### src/rtl/pipe_csa_addsub_if.sv
// Operand/result handshake bundle for pipe_csa_addsub.
// The master side drives operands and out_ready; the slave side is the adder.
interface pipe_csa_addsub_if #(
    parameter int dataWidth = 32
);
    logic                 in_valid;
    logic                 in_ready;
    logic [dataWidth-1:0] a;
    logic [dataWidth-1:0] b;
    logic                 sub;
    logic                 ci;
    logic                 out_valid;
    logic                 out_ready;
    logic [dataWidth-1:0] s;
    logic                 co;
    logic                 ovf;

    modport master (
        output in_valid, a, b, sub, ci, out_ready,
        input  in_ready, out_valid, s, co, ovf
    );

    modport slave (
        input  in_valid, a, b, sub, ci, out_ready,
        output in_ready, out_valid, s, co, ovf
    );
endinterface

### src/rtl/pipe_csa_addsub.sv
// Pipelined carry-select adder/subtractor: stage k resolves slice k from two
// precomputed sums, picked by the registered carry out of stage k-1.
module pipe_csa_addsub #(
    parameter int dataWidth = 32,
    parameter int nStage    = 4
) (
    input  logic             clk,
    input  logic             rst_n,
    pipe_csa_addsub_if.slave bus
);
    localparam int SW = dataWidth / nStage;

    if (nStage < 1) begin : g_bad_stage
        $error("pipe_csa_addsub: nStage must be at least 1");
    end else if ((dataWidth % nStage) != 0) begin : g_bad_width
        $error("pipe_csa_addsub: dataWidth must be a multiple of nStage");
    end

    // Both carry-in variants are formed in parallel so the late carry only drives a mux.
    function automatic logic [SW:0] slice_sel(input logic [SW-1:0] x,
                                              input logic [SW-1:0] y,
                                              input logic          cin);
        logic [SW:0] sum0;
        logic [SW:0] sum1;
        sum0 = {1'b0, x} + {1'b0, y};
        sum1 = {1'b0, x} + {1'b0, y} + {{SW{1'b0}}, 1'b1};
        return cin ? sum1 : sum0;
    endfunction

    logic en_s;

    assign en_s         = !g_stage[nStage-1].vld_r || bus.out_ready;
    assign bus.in_ready = en_s;

    for (genvar k = 0; k < nStage; k++) begin : g_stage
        // Operand bits still unresolved when entering stage k, LSB-aligned.
        localparam int RW = dataWidth - k * SW;

        logic [RW-1:0]         a_s;
        logic [RW-1:0]         b_s;
        logic                  c_s;
        logic                  v_s;
        logic [SW:0]           sel_s;
        logic [(k+1)*SW-1:0]   res_nx_s;
        logic                  vld_r;
        logic                  cy_r;
        logic [(k+1)*SW-1:0]   res_r;

        if (k == 0) begin : g_src
            assign a_s      = bus.a;
            assign b_s      = bus.sub ? ~bus.b : bus.b;
            assign c_s      = bus.sub | bus.ci;
            assign v_s      = bus.in_valid;
            assign res_nx_s = sel_s[SW-1:0];
        end else begin : g_src
            assign a_s      = g_stage[k-1].g_ops.opa_r;
            assign b_s      = g_stage[k-1].g_ops.opb_r;
            assign c_s      = g_stage[k-1].cy_r;
            assign v_s      = g_stage[k-1].vld_r;
            assign res_nx_s = {sel_s[SW-1:0], g_stage[k-1].res_r};
        end

        assign sel_s = slice_sel(a_s[SW-1:0], b_s[SW-1:0], c_s);

        // Stage valid, carry and resolved low slices; all hold while en_s is low.
        always_ff @(posedge clk or negedge rst_n) begin
            if (!rst_n) begin
                vld_r <= 1'b0;
                cy_r  <= 1'b0;
                res_r <= '0;
            end else if (en_s) begin
                vld_r <= v_s;
                cy_r  <= sel_s[SW];
                res_r <= res_nx_s;
            end
        end

        if (k < nStage - 1) begin : g_ops
            logic [RW-SW-1:0] opa_r;
            logic [RW-SW-1:0] opb_r;

            // Upper operand slices travel along until their stage resolves them.
            always_ff @(posedge clk or negedge rst_n) begin
                if (!rst_n) begin
                    opa_r <= '0;
                    opb_r <= '0;
                end else if (en_s) begin
                    opa_r <= a_s[RW-1:SW];
                    opb_r <= b_s[RW-1:SW];
                end
            end
        end

        if (k == nStage - 1) begin : g_flag
            logic ovf_r;

            // Sign bits of a and post-inversion b are both visible in the top slice here.
            always_ff @(posedge clk or negedge rst_n) begin
                if (!rst_n) begin
                    ovf_r <= 1'b0;
                end else if (en_s) begin
                    ovf_r <= (a_s[RW-1] == b_s[RW-1]) && (sel_s[SW-1] != a_s[RW-1]);
                end
            end
        end
    end

    assign bus.out_valid = g_stage[nStage-1].vld_r;
    assign bus.s         = g_stage[nStage-1].res_r;
    assign bus.co        = g_stage[nStage-1].cy_r;
    assign bus.ovf       = g_stage[nStage-1].g_flag.ovf_r;
endmodule

### src/flat_wrapper.sv
// flat-port wrapper written by rule: the top's interface ports become plain ports
module pipe_csa_addsub_flat 
#(
    parameter int dataWidth = 32,
    parameter int nStage    = 4
)
  (clk, rst_n, bus_in_valid, bus_a, bus_b, bus_sub, bus_ci, bus_out_ready, bus_in_ready, bus_out_valid, bus_s, bus_co, bus_ovf);
  pipe_csa_addsub_if #(.dataWidth(dataWidth)) bus_i ();
  input  logic clk;
  input  logic rst_n;
  input wire logic [$bits(bus_i.in_valid)-1:0] bus_in_valid;
  input wire logic [$bits(bus_i.a)-1:0] bus_a;
  input wire logic [$bits(bus_i.b)-1:0] bus_b;
  input wire logic [$bits(bus_i.sub)-1:0] bus_sub;
  input wire logic [$bits(bus_i.ci)-1:0] bus_ci;
  input wire logic [$bits(bus_i.out_ready)-1:0] bus_out_ready;
  output wire logic [$bits(bus_i.in_ready)-1:0] bus_in_ready;
  output wire logic [$bits(bus_i.out_valid)-1:0] bus_out_valid;
  output wire logic [$bits(bus_i.s)-1:0] bus_s;
  output wire logic [$bits(bus_i.co)-1:0] bus_co;
  output wire logic [$bits(bus_i.ovf)-1:0] bus_ovf;
  assign bus_i.in_valid = bus_in_valid;
  assign bus_i.a = bus_a;
  assign bus_i.b = bus_b;
  assign bus_i.sub = bus_sub;
  assign bus_i.ci = bus_ci;
  assign bus_i.out_ready = bus_out_ready;
  assign bus_in_ready = bus_i.in_ready;
  assign bus_out_valid = bus_i.out_valid;
  assign bus_s = bus_i.s;
  assign bus_co = bus_i.co;
  assign bus_ovf = bus_i.ovf;
  pipe_csa_addsub #(.dataWidth(dataWidth), .nStage(nStage)) u_core (.clk(clk), .rst_n(rst_n), .bus(bus_i));
endmodule
### config.mk
export PLATFORM = asap7
export DESIGN_NAME = pipe_csa_addsub_flat
export DESIGN_NICKNAME = d
export VERILOG_FILES = /design/src/rtl/pipe_csa_addsub_if.sv /design/src/rtl/pipe_csa_addsub.sv /design/src/flat_wrapper.sv
export SDC_FILE = /design/constraint.sdc
export NUM_CORES = 1
export LEC_CHECK = 0
export BUFFER_PORTS_ARGS = -buffer_cell BUFx2_ASAP7_75t_R
export CORE_ASPECT_RATIO = 2
export CORE_UTILIZATION = 37
export CORNER = BC
export CTS_CLUSTER_SIZE = 40
export DETAILED_ROUTE_END_ITERATION = 12
export PLACE_DENSITY = 0.56
export SLEW_MARGIN = 40
export SYNTH_ARGS = -nofsm -noshare
export SYNTH_HDL_FRONTEND = slang
export SYNTH_SLANG_ARGS = --single-unit
### constraint.sdc
# times in ps, capacitances in fF
create_clock -name clk -period 320 [get_ports clk]
set_clock_uncertainty 20 [all_clocks]
set_input_delay 48 -clock clk [delete_from_list [all_inputs] [get_ports clk]]
set_output_delay 48 -clock clk [all_outputs]
set_load 2 [all_outputs]
# Yosys cells after proc, flatten, opt, wreduce, memory -nomap -nowiden
# Index checks and enable logic that the tools add are counted.
# classes
n_eq_ne,2
add_sub_neg,8
bitwise_logic,2
muxes,5
n_reduce_logical,3
# op_table
operator,count
8-bit by 8-bit adder with 9-bit output,4
"9-bit by 1-bit adder with 9-bit output, second input constant",4
9-bit 2-to-1 mux,4
32-bit 2-to-1 mux,1
32-bit inverter,1
1-bit equality test,1
1-bit logical AND,1
1-bit logical NOT,1
1-bit logical OR,1
1-bit != test,1
1-bit OR,1
# totals
inputBits,70
out_inout_bits,36
regBits,185

# Longest topological paths before layout
# Gate-level depths: netlist of run 1.
# depth
depth_word,5
depth_mapped,10
ltp_nobuf,9

# Worst setup path after synthesis of run 1
# No wires, ideal clock.
# synth_path
path_kind,reg2reg
startpoint,register u_core.g_stage[2].g_ops.opa_r[0]
endpoint,"register u_core.g_stage[3].g_flag.ovf_r, in the netlist u_core.bus.ovf"
setup_ps,14.8
slack_ps,38.1
t_required_ps,285.2
t_arrival_ps,247.1
stages_incl_launch_ff,10
path_buffers,0
path_cell_list,DFFASRHQNx1 -> AO211x2 -> AO31x2 -> OA21x2 -> MAJx2 -> XNOR2x1 -> AND4x1 -> XOR2x1 -> AND3x1 -> OA31x2
# synth_via
elab_chain_len,5
# synth_lines
element,line_no,text
from (decl),pipe_csa_addsub.sv:79,logic [RW-SW-1:0] opa_r;
from (signal assigned),pipe_csa_addsub.sv:88,opa_r <= a_s[RW-1:SW];
8-bit by 8-bit adder with 9-bit output *,"pipe_csa_addsub.sv:25, pipe_csa_addsub.sv:26",
9-bit by 1-bit adder with 9-bit output,pipe_csa_addsub.sv:26,"sum1 = {1'b0, x} + {1'b0, y} + {{SW{1'b0}}, 1'b1};"
9-bit 2-to-1 mux *,pipe_csa_addsub.sv:27,return cin ? sum1 : sum0;
1-bit != test *,pipe_csa_addsub.sv:102,ovf_r <= (a_s[RW-1] == b_s[RW-1]) && (sel_s[SW-1] != a_s[RW-1]);
1-bit logical AND *,pipe_csa_addsub.sv:102,
to (signal assigned),pipe_csa_addsub.sv:102,
to (decl),pipe_csa_addsub.sv:95,logic ovf_r;
# Every way passes the cells marked *; elsewhere a longest branch is shown, timed or not.
# A chain may end at the register's enable or synchronous reset.

# Worst setup path after layout of run 1
# Ends and elaborated chain as after synthesis.

==> results.yml, run 1 <==
logic_synthesis:
  synth_area_sq_um: 145.2
  yosys.area.top_type: "DFFASRHQNx1"
  async_flop_share_pct: 100.0
  syn_avg_cell_area_sq_um: 0.1596
  netlist.area_leader.share_pct: 48.29
  syn_inst: 910
  synth-main-ff-cell: "DFFASRHQNx1"
  synth_seq_cells: 185
  ys_types: 36
  netlist_top_cells_area: "DFFASRHQNx1, AOI21x1, XOR2x2"
  ys_seq_area_share_pct: 48.29
  yosys_warnings: 1
cts:
  cts_root_buffer: "BUFx8"
  ctsLongestPathBuffers: 2
  cts_tree: "done"
  clock_latency_ps: 63
  numCtsBuffers: 17
  path_clk_slew_ps: 11
  ctsResizeCount: 0
  clkSinkCount: 185
  htree_levels: 4
floorplanning:
  pin_count: 106
  die_x_microns: 16.01
  rows: 103
  dieHeight_microns: 30.02
  start_util_pct: 37.48
  die_area_sq_um: 480.6
  core-area_sq_um: 387.4
cells_and_area:
  fin_nets: 1354
  drive_gt1_share_pct: 39.52
  insertedDiodeCount: 0
  area_growth_pct: 23.87
  final_common_cell: "BUFx2"
  final_area_sq_um: 179.9
  mostFrequentLayoutCells: "BUFx2, DFFASRHQNx1, TIEHIx1"
job:
  cap_viol_max_count: 0
critical_path:
  critPathBufInv: 0
  crit_path_cell_trace: "AO211x2 > AO31x2 > OA21x2 > MAJx2 > XNOR2x1 > AND4x1 > XOR2x1 > AND3x1 > OA31x2"
  worstPathMaxFanout: 4
  cp.required_ps: 344
  crit_path_end_kind: "flip-flop"
  critical_path.top_delay_family: "compound AO/OA/AOI/OAI gates"
  cp_slowest_cell: "DFFASRHQNx1"
  max_stage_delay_ps: 55
  crit_path_start_kind: "flip-flop"
  crit_type: "reg2reg"
  crit_arrival_ps: 319
route:
  wl_m4_microns: 139
  ant_nets: 0
  route.vias.total: 8681
  dr.first_iter.drc_count: 176
  drt_wl_total_microns: 2421
  wl_per_cell_microns: 1.615
  wl_m3_microns: 1234
  drc: 0
  post_drt_via_cell_ratio: 5.791
  wl_m2_microns: 1003
  drt_pass1_iterations: 4
global_routing:
  grt_max_degree: 97
  grt_usage_pct: 6.521
  grt_pass1_vias: 8617
  grt_pass1_wl_microns: 4155
  gr-total-overflow: 0
placement:
  port_buffers: 105
  hpwl_microns: 1745
  gp_congestion: 0.5333
  dpl_cell_area_sq_um: 165.8
sta:
  max_freq_mhz: 3393
  setup_violations: 0
  slew_violations: 0
  period_share_pct: 92.10
  rsz0062_at_grt: "false"
  maxSlewHeadroom_pct: 64.12
  fin_tns_setup_ps: 0
  worst_pin_slew_ps: 114.8
  post-route-min-period_ps: 294.7
  finalHoldViolCount: 0
power:
  vdd.ir_drop.worst_mv: 8.186
  p_total_mw: 5.073
  p_leak_nw: 91.74
  power.density_nw_per_um2: 28200
worst_hold_path:
  min-delay-path-class: "in2async"
status:
  outcome: "complete, no violations"
==> repair_timing <==
item                      4_1_cts  5_1_grt
setup buffers                   0        0
hold buffers                   91        2
hold endpoints to repair       84        2
==> worst reg2reg max path: stages, from the launching register on <==
cell and delay, ps:
DFFASRHQNx1 55, AO211x2 29, AO31x2 20, OA21x2 20
MAJx2 21, XNOR2x1 18, AND4x1 30, XOR2x1 23
AND3x1 21, OA31x2 20
==> worst paths after layout <==
| path | cells after the start | to | slack (ps) | start |
|---|---|---|---|---|
| setup / recovery | 9 | u_core.bus.ovf | 25 | u_core.g_stage[2].g_ops.opa_r[0] |
| hold / removal | 3 | u_core.g_stage[1].g_ops.opb_r[11] | 2 | rst_n |
| setup reg to reg | 9 | u_core.bus.ovf | 25 | u_core.g_stage[2].g_ops.opa_r[0] |
| hold reg to reg | 1 | u_core.g_stage[2].res_r[5] | 14 | u_core.g_stage[1].res_r[5] |
| max in group asynchronous | 3 | u_core.g_stage[2].res_r[0] | 227 | rst_n |
| min in group clk | 4 | u_core.g_stage[0].g_ops.opa_r[22] | 3 | bus_a[30] |
==> kinds of logic after synthesis <==
family	share of synthesized area, %
xor+xnor	12.57
fa+ha+maj	2.098
compound gates	17.90
flops	48.29
simple gates	15.20
buf+inv	3.915
other cells	0.03012
==> report_power, final <==
| part | switching (mW) | internal [mW] | total (mW) |
|---|---|---|---|
| Sequential | 0.342 | 1.44 | 1.78 |
| Combinational | 1.01 | 1.33 | 2.34 |
| Clock | 0.380 | 0.570 | 0.949 |
==> registers in the layout, summed over array words and instances, names as in the netlist <==
register                    cells
u_core.g_stage.cy_r             3
u_core.g_stage.g_ops.opb_r     48
u_core.g_stage.vld_r            3
u_core.g_stage.g_ops.opa_r     48
u_core.g_stage.res_r           48
u_core.bus.ovf                  1
u_core.bus.s                   32
u_core.bus.co                   1
u_core.bus.out_valid            1
==> per-layer routing <==
layer	share of wire (%)	global-route usage (%)
M4	5.7	2.090
M3	51	13.44
M2	41	14.76
M6	0	0
M5	1.8	1.558
M7	0	0
==> metrics by stage <==
| stage | worst slack [ps] | hold slack, ps | instances | utilization (%) |
|---|---|---|---|---|
| floorplan | 38.10 | 11.10 | 1094 | - |
| global placement | 13.84 | 16.46 | 1374 | 42.79 |
| detailed placement | 12.22 | 16.70 | 1374 | 42.79 |
| CTS | 23.27 | 0.1305 | 1497 | 46.39 |
| global route | 19.52 | 0.6607 | 1499 | 46.43 |
| finish | 25.27 | 2.238 | 1499 | 46.43 |
==> final cells by class <==
type / count / area, sq um
Clock buffer: 21 / 6.124
Timing Repair Buffer: 214 / 16.62
Tie cell: 185 / 8.092
Fill cell: 2004 / 207.5
Tap cell: 206 / 6.007
Sequential cell: 185 / 70.13
Multi-Input combinational cell: 626 / 69.43
Clock inverter: 11 / 1.225
Inverter: 51 / 2.274
==> cell usage after synthesis, drive strengths merged, types with 5 or more instances <==
cell,count
AO21,96
MAJ,17
AOI21,82
NOR2,81
NAND2,39
AND3,14
OAI21,5
INV,51
BUF,47
AND2,85
XOR2,60
OR2,8
XNOR2,53
AO22,5
OR3,14
DFFASRHQN,185
OA21,35
AO221,6
Note: power is estimated with default switching activity, not from simulation.
==> run 2: changes to the inputs <==
==> constraint.sdc (replaced) <==
# times in ps, capacitances in fF
create_clock -name clk -period 310 [get_ports clk]
set_clock_uncertainty 20 [all_clocks]
set_input_delay 46.5 -clock clk [delete_from_list [all_inputs] [get_ports clk]]
set_output_delay 46.5 -clock clk [all_outputs]
set_load 2 [all_outputs]
==> results.yml, run 2 (same netlist as run 1, synthesis figures left out) <==
sta:
  max_freq_mhz: 3448
  postLayoutSetupSlackWorst_ps: 19.95
  slew_violations: 0
  fin_hold_ws_ps: 3.271
  fin_tns_setup_ps: 0
  worst_pin_slew_ps: 109.2
  period_share_pct: 93.57
  rsz0062_at_grt: "false"
  setup_violations: 0
  maxSlewHeadroom_pct: 65.89
  finalHoldViolCount: 0
  post-route-min-period_ps: 290.1
critical_path:
  crit_type: "reg2reg"
  critical_path.top_delay_family: "compound AO/OA/AOI/OAI gates"
  cp.required_ps: 334
  cp-startpoint: "u_core.g_stage[2].g_ops.opb_r[1]"
  crit_path_end_kind: "flip-flop"
  reg2reg_from: "u_core.g_stage[2].g_ops.opb_r[1]"
  max_stage_delay_ps: 50
  crit_arrival_ps: 314
  worstPathMaxFanout: 4
  critPathBufInv: 0
  crit_path_cell_trace: "AO211x2 > AO31x2 > OA21x2 > MAJx2 > XNOR2x1 > AND4x1 > XOR2x1 > AND3x1 > OA31x2"
  crit_path_start_kind: "flip-flop"
  cp_slowest_cell: "DFFASRHQNx1"
global_routing:
  grt_usage_pct: 6.414
  grt_max_degree: 97
  top_usage_layer: "M2"
  use_m2_pct: 14.53
  grt_pass1_vias: 8334
  grt_pass1_wl_microns: 4061
  grtUsagem3_pct: 13.16
  grtUsagem4_pct: 1.800
  gr-total-overflow: 0
status:
  outcome: "complete, no violations"
power:
  p_leak_nw: 92.47
  vdd.ir_drop.worst_mv: 7.053
  power.density_nw_per_um2: 28800
  p_total_mw: 5.266
cells_and_area:
  insertedDiodeCount: 0
  drive_gt1_share_pct: 40.58
  layout.cells.non_filler: 1522
  area_growth_pct: 25.91
  fin_nets: 1377
  mostFrequentLayoutCells: "BUFx2, DFFASRHQNx1, TIEHIx1"
  final_common_cell: "BUFx2"
  fin_util_pct: 47.20
  final_area_sq_um: 182.9
  multi_input_area_sq_um: 69.43
  seq_area_sq_um: 70.13
  reg_top3: "u_core.g_stage.g_ops.opa_r (48), u_core.g_stage.g_ops.opb_r (48), u_core.g_stage.res_r (48)"
  fillers: 2010
cts:
  ctsLongestPathBuffers: 2
  htree_levels: 4
  path_clk_slew_ps: 13
  clock_latency_ps: 63
  cts_root_buffer: "BUFx8"
  cts_setup_buffers: 0
  cts_tree: "done"
  clkSinkCount: 185
  numCtsBuffers: 17
  ctsResizeCount: 0
route:
  drt_wl_total_microns: 2439
  route.vias.total: 8773
  wl_m2_microns: 1019
  drc: 0
  wl_m3_microns: 1245
  drt_pass1_iterations: 3
  wl_m4_microns: 124
  dr.first_iter.drc_count: 152
  wl_per_cell_microns: 1.602
  ant_nets: 0
  post_drt_via_cell_ratio: 5.764
placement:
  gp_congestion: 0.5299
  dp_cells: 1384
  dpl_cell_area_sq_um: 166.4
  post-place-ws_ps: 7.050
  port_buffers: 105
  hpwl_microns: 1742
floorplanning:
  die_area_sq_um: 480.6
  pin_count: 106
  die_x_microns: 16.01
  start_util_pct: 37.48
  dieHeight_microns: 30.02
  core-area_sq_um: 387.4
  rows: 103
worst_hold_path:
  min-delay-path-class: "in2async"
job:
  cap_viol_max_count: 0
-- run 2: changes by cell type in the layout (fill, tap and decap cells not counted) --
cell,previous run,this run
INVx4,2,1
BUFx6f,7,8
BUFx3,8,18
INVx5,5,6
CKINVDCx6p67,0,7
INVx3,4,1
BUFx8,3,1
BUFx2,197,210
BUFx12,2,0
BUFx24,1,0
-- run 2: area by class of cell --
class                      count  area share (%)
sequential                   185           38.35
multi-input combinational    626           37.97
timing repair buffer         237           9.927
tie                          185           4.425
tap                          206           3.285
clock buffer                  17           2.902
clock inverter                15           1.898
inverter                      51           1.244
-- run 2: final timing paths --
path / endpoint / slack (ps) / depth (start not counted)
setup / recovery: u_core.bus.ovf / 20 / 9
hold / removal: u_core.g_stage[1].vld_r / 3 / 3
setup reg to reg: u_core.bus.ovf / 20 / 9
hold reg to reg: u_core.bus.out_valid / 12 / 1
max in group asynchronous: u_core.bus.s[13] / 195 / 4
min in group clk: u_core.g_stage[0].g_ops.opa_r[23] / 4 / 4
-- run 2: layer usage --
metal  share of wire [%]  vias up
M6                     0        0
M5                   2.0        0
M4                   5.1       38
M3                    51      213
M1                     -     3558
M7                     0        -
M2                    42     4964
-- run 2: worst reg2reg max path, delay by kind of cell (launching register included) --
family	cells	stage delay, ps
fa+ha+maj	1	21
xor+xnor	2	42
compound gates	4	90
flops	1	50
simple gates	2	51
-- run 2: power breakdown --
part	internal [mW]	leakage, nW	total (mW)	switching [mW]
Clock	0.539	6.83	0.978	0.439
Combinational	1.40	63.6	2.47	1.06
Sequential	1.49	22.1	1.82	0.336
Total	3.43	92.5	5.27	1.84
-- run 2: timing repair --
| action | in CTS | in global routing |
|---|---|---|
| setup endpoints to repair | 0 | 0 |
| hold endpoints to repair | 97 | 0 |
| hold buffers | 106 | 0 |
==> run 3: changes to the inputs <==
--- a/config.mk
+++ b/config.mk
@@ -5,8 +5,9 @@
 export SDC_FILE = /design/constraint.sdc
 export NUM_CORES = 1
 export LEC_CHECK = 0
+export ABC_CLOCK_PERIOD_IN_PS = 310
 export BUFFER_PORTS_ARGS = -buffer_cell BUFx2_ASAP7_75t_R
-export CORE_ASPECT_RATIO = 2
+export CORE_ASPECT_RATIO = 0.9
 export CORE_UTILIZATION = 37
 export CORNER = BC
 export CTS_CLUSTER_SIZE = 40
==> results.yml, run 3 (same netlist as run 1, synthesis figures left out) <==
critical_path:
  max_stage_delay_ps: 51
  crit_path_start_kind: "flip-flop"
  cp_slowest_cell: "DFFASRHQNx1"
  r2r_slack_ps: 20
  cp-startpoint: "u_core.g_stage[2].g_ops.opb_r[1]"
  worstPathMaxFanout: 4
  reg2reg_from: "u_core.g_stage[2].g_ops.opb_r[1]"
  crit_path_cell_trace: "AO211x2 > AO31x2 > OA21x2 > MAJx2 > XNOR2x1 > AND4x1 > XOR2x1 > AND3x1 > OA31x2"
  critical_path.top_delay_family: "compound AO/OA/AOI/OAI gates"
  critPathBufInv: 0
  crit_arrival_ps: 319
  crit_path_end_kind: "flip-flop"
  crit_type: "reg2reg"
  cp.required_ps: 339
placement:
  port_buffers: 105
  post-place-ws_ps: 6.849
  gp_congestion: 0.5279
  dpl_cell_area_sq_um: 165.0
  dp_cells: 1317
  hpwl_microns: 1744
cts:
  path_clk_slew_ps: 17
  ctsResizeCount: 0
  clock_latency_ps: 65
  htree_levels: 4
  holdBufCountCts: 121
  cts_root_buffer: "BUFx4"
  cts_setup_buffers: 0
  cts_tree: "done"
  clkSinkCount: 185
  ctsLongestPathBuffers: 2
  numCtsBuffers: 17
global_routing:
  gr-total-overflow: 0
  grt_pass1_wl_microns: 4125
  grt_pass1_vias: 8476
  grt_max_degree: 97
  grt_usage_pct: 6.616
floorplanning:
  core-area_sq_um: 388.3
  start_util_pct: 37.40
  rows: 69
  die_x_microns: 22.88
  dieHeight_microns: 20.80
  die_area_sq_um: 475.9
  pin_count: 106
sta:
  finalHoldViolCount: 0
  post-route-min-period_ps: 289.7
  fin_tns_setup_ps: 0
  maxSlewHeadroom_pct: 50.60
  worst_pin_slew_ps: 158.1
  setup_violations: 0
  period_share_pct: 93.45
  rsz0062_at_grt: "false"
  postLayoutSetupSlackWorst_ps: 20.29
  slew_violations: 0
  max_freq_mhz: 3452
cells_and_area:
  insertedDiodeCount: 0
  area_growth_pct: 24.17
  mostFrequentLayoutCells: "BUFx2, DFFASRHQNx1, TIEHIx1"
  fillers: 2016
  layout.cells.non_filler: 1475
  seq_area_sq_um: 70.13
  fin_nets: 1398
  drive_gt1_share_pct: 41.51
  multi_input_area_sq_um: 69.43
  final_common_cell: "BUFx2"
  final_area_sq_um: 180.3
  reg_top3: "u_core.g_stage.g_ops.opa_r (48), u_core.g_stage.g_ops.opb_r (48), u_core.g_stage.res_r (48)"
worst_hold_path:
  min-delay-path-class: "in2reg"
  hp-start: "bus_b[26]"
power:
  power.density_nw_per_um2: 28100
  p_leak_nw: 91.92
  vdd.ir_drop.worst_mv: 8.369
  p_total_mw: 5.067
route:
  post_drt_via_cell_ratio: 6.155
  route.vias.total: 9079
  drt_pass1_iterations: 6
  wl_per_cell_microns: 1.708
  dr.first_iter.drc_count: 162
  drc: 0
  ant_nets: 0
  drt_wl_total_microns: 2520
status:
  outcome: "complete, no violations"
job:
  cap_viol_max_count: 0
run 3: changes by cell type in the layout (fill, tap and decap cells not counted), moves of 3 or more:
cell / previous run / this run
INVx5: 6 / 2
BUFx16f: 16 / 0
INVx4: 1 / 4
BUFx10: 0 / 16
BUFx2: 210 / 231
CKINVDCx6p67: 7 / 3
BUFx3: 18 / 14
BUFx6f: 8 / 12
run 3: layout make-up:
class,instances,share of cell area [%]
repair buffers,258,11.25
clock inverters,12,1.285
multi-input cells,626,38.50
tie cells,185,4.487
clock buffers,20,2.102
inverters,51,1.261
well taps,138,2.231
flip-flops and latches,185,38.89
run 3: per-layer routing:
metal | vias up | GRT usage (%) | wire length [microns]
M6 | 0 | 0 | 0
M2 | 5093 | 16.67 | 1151
M7 | - | 0 | 0
M1 | 3597 | - | -
M4 | 92 | 1.535 | 118
M3 | 297 | 12.30 | 1169
M5 | 0 | 2.070 | 80
run 3: metrics by stage:
stage	util [%]	hold slack [ps]
after floorplan	-	9.597
after global placement	42.50	17.44
after detailed placement	42.50	17.43
after CTS	46.35	0.2949
after global routing	46.44	0.1947
final	46.44	3.253
run 3: worst min-delay path, cell delays in order:
cell	delay, ps
BUFx2	10
BUFx2	12
XOR2x2	18
AO21x1	14
run 3: path summary, 6_finish.rpt:
kind,endpoint,cells past startpoint
max in group asynchronous,u_core.bus.s[19],4
setup reg to reg,u_core.bus.ovf,9
hold / removal,u_core.g_stage[0].g_ops.opb_r[18],4
min in group asynchronous,u_core.g_stage[0].g_ops.opb_r[19],4
setup / recovery,u_core.bus.ovf,9
hold reg to reg,u_core.g_stage[2].res_r[6],1
run 3: power breakdown:
part | internal, mW | leakage (nW) | switching (mW) | total [mW]
Clock | 0.369 | 4.56 | 0.374 | 0.743
Combinational | 1.42 | 65.3 | 1.08 | 2.50
Sequential | 1.48 | 22.1 | 0.342 | 1.83
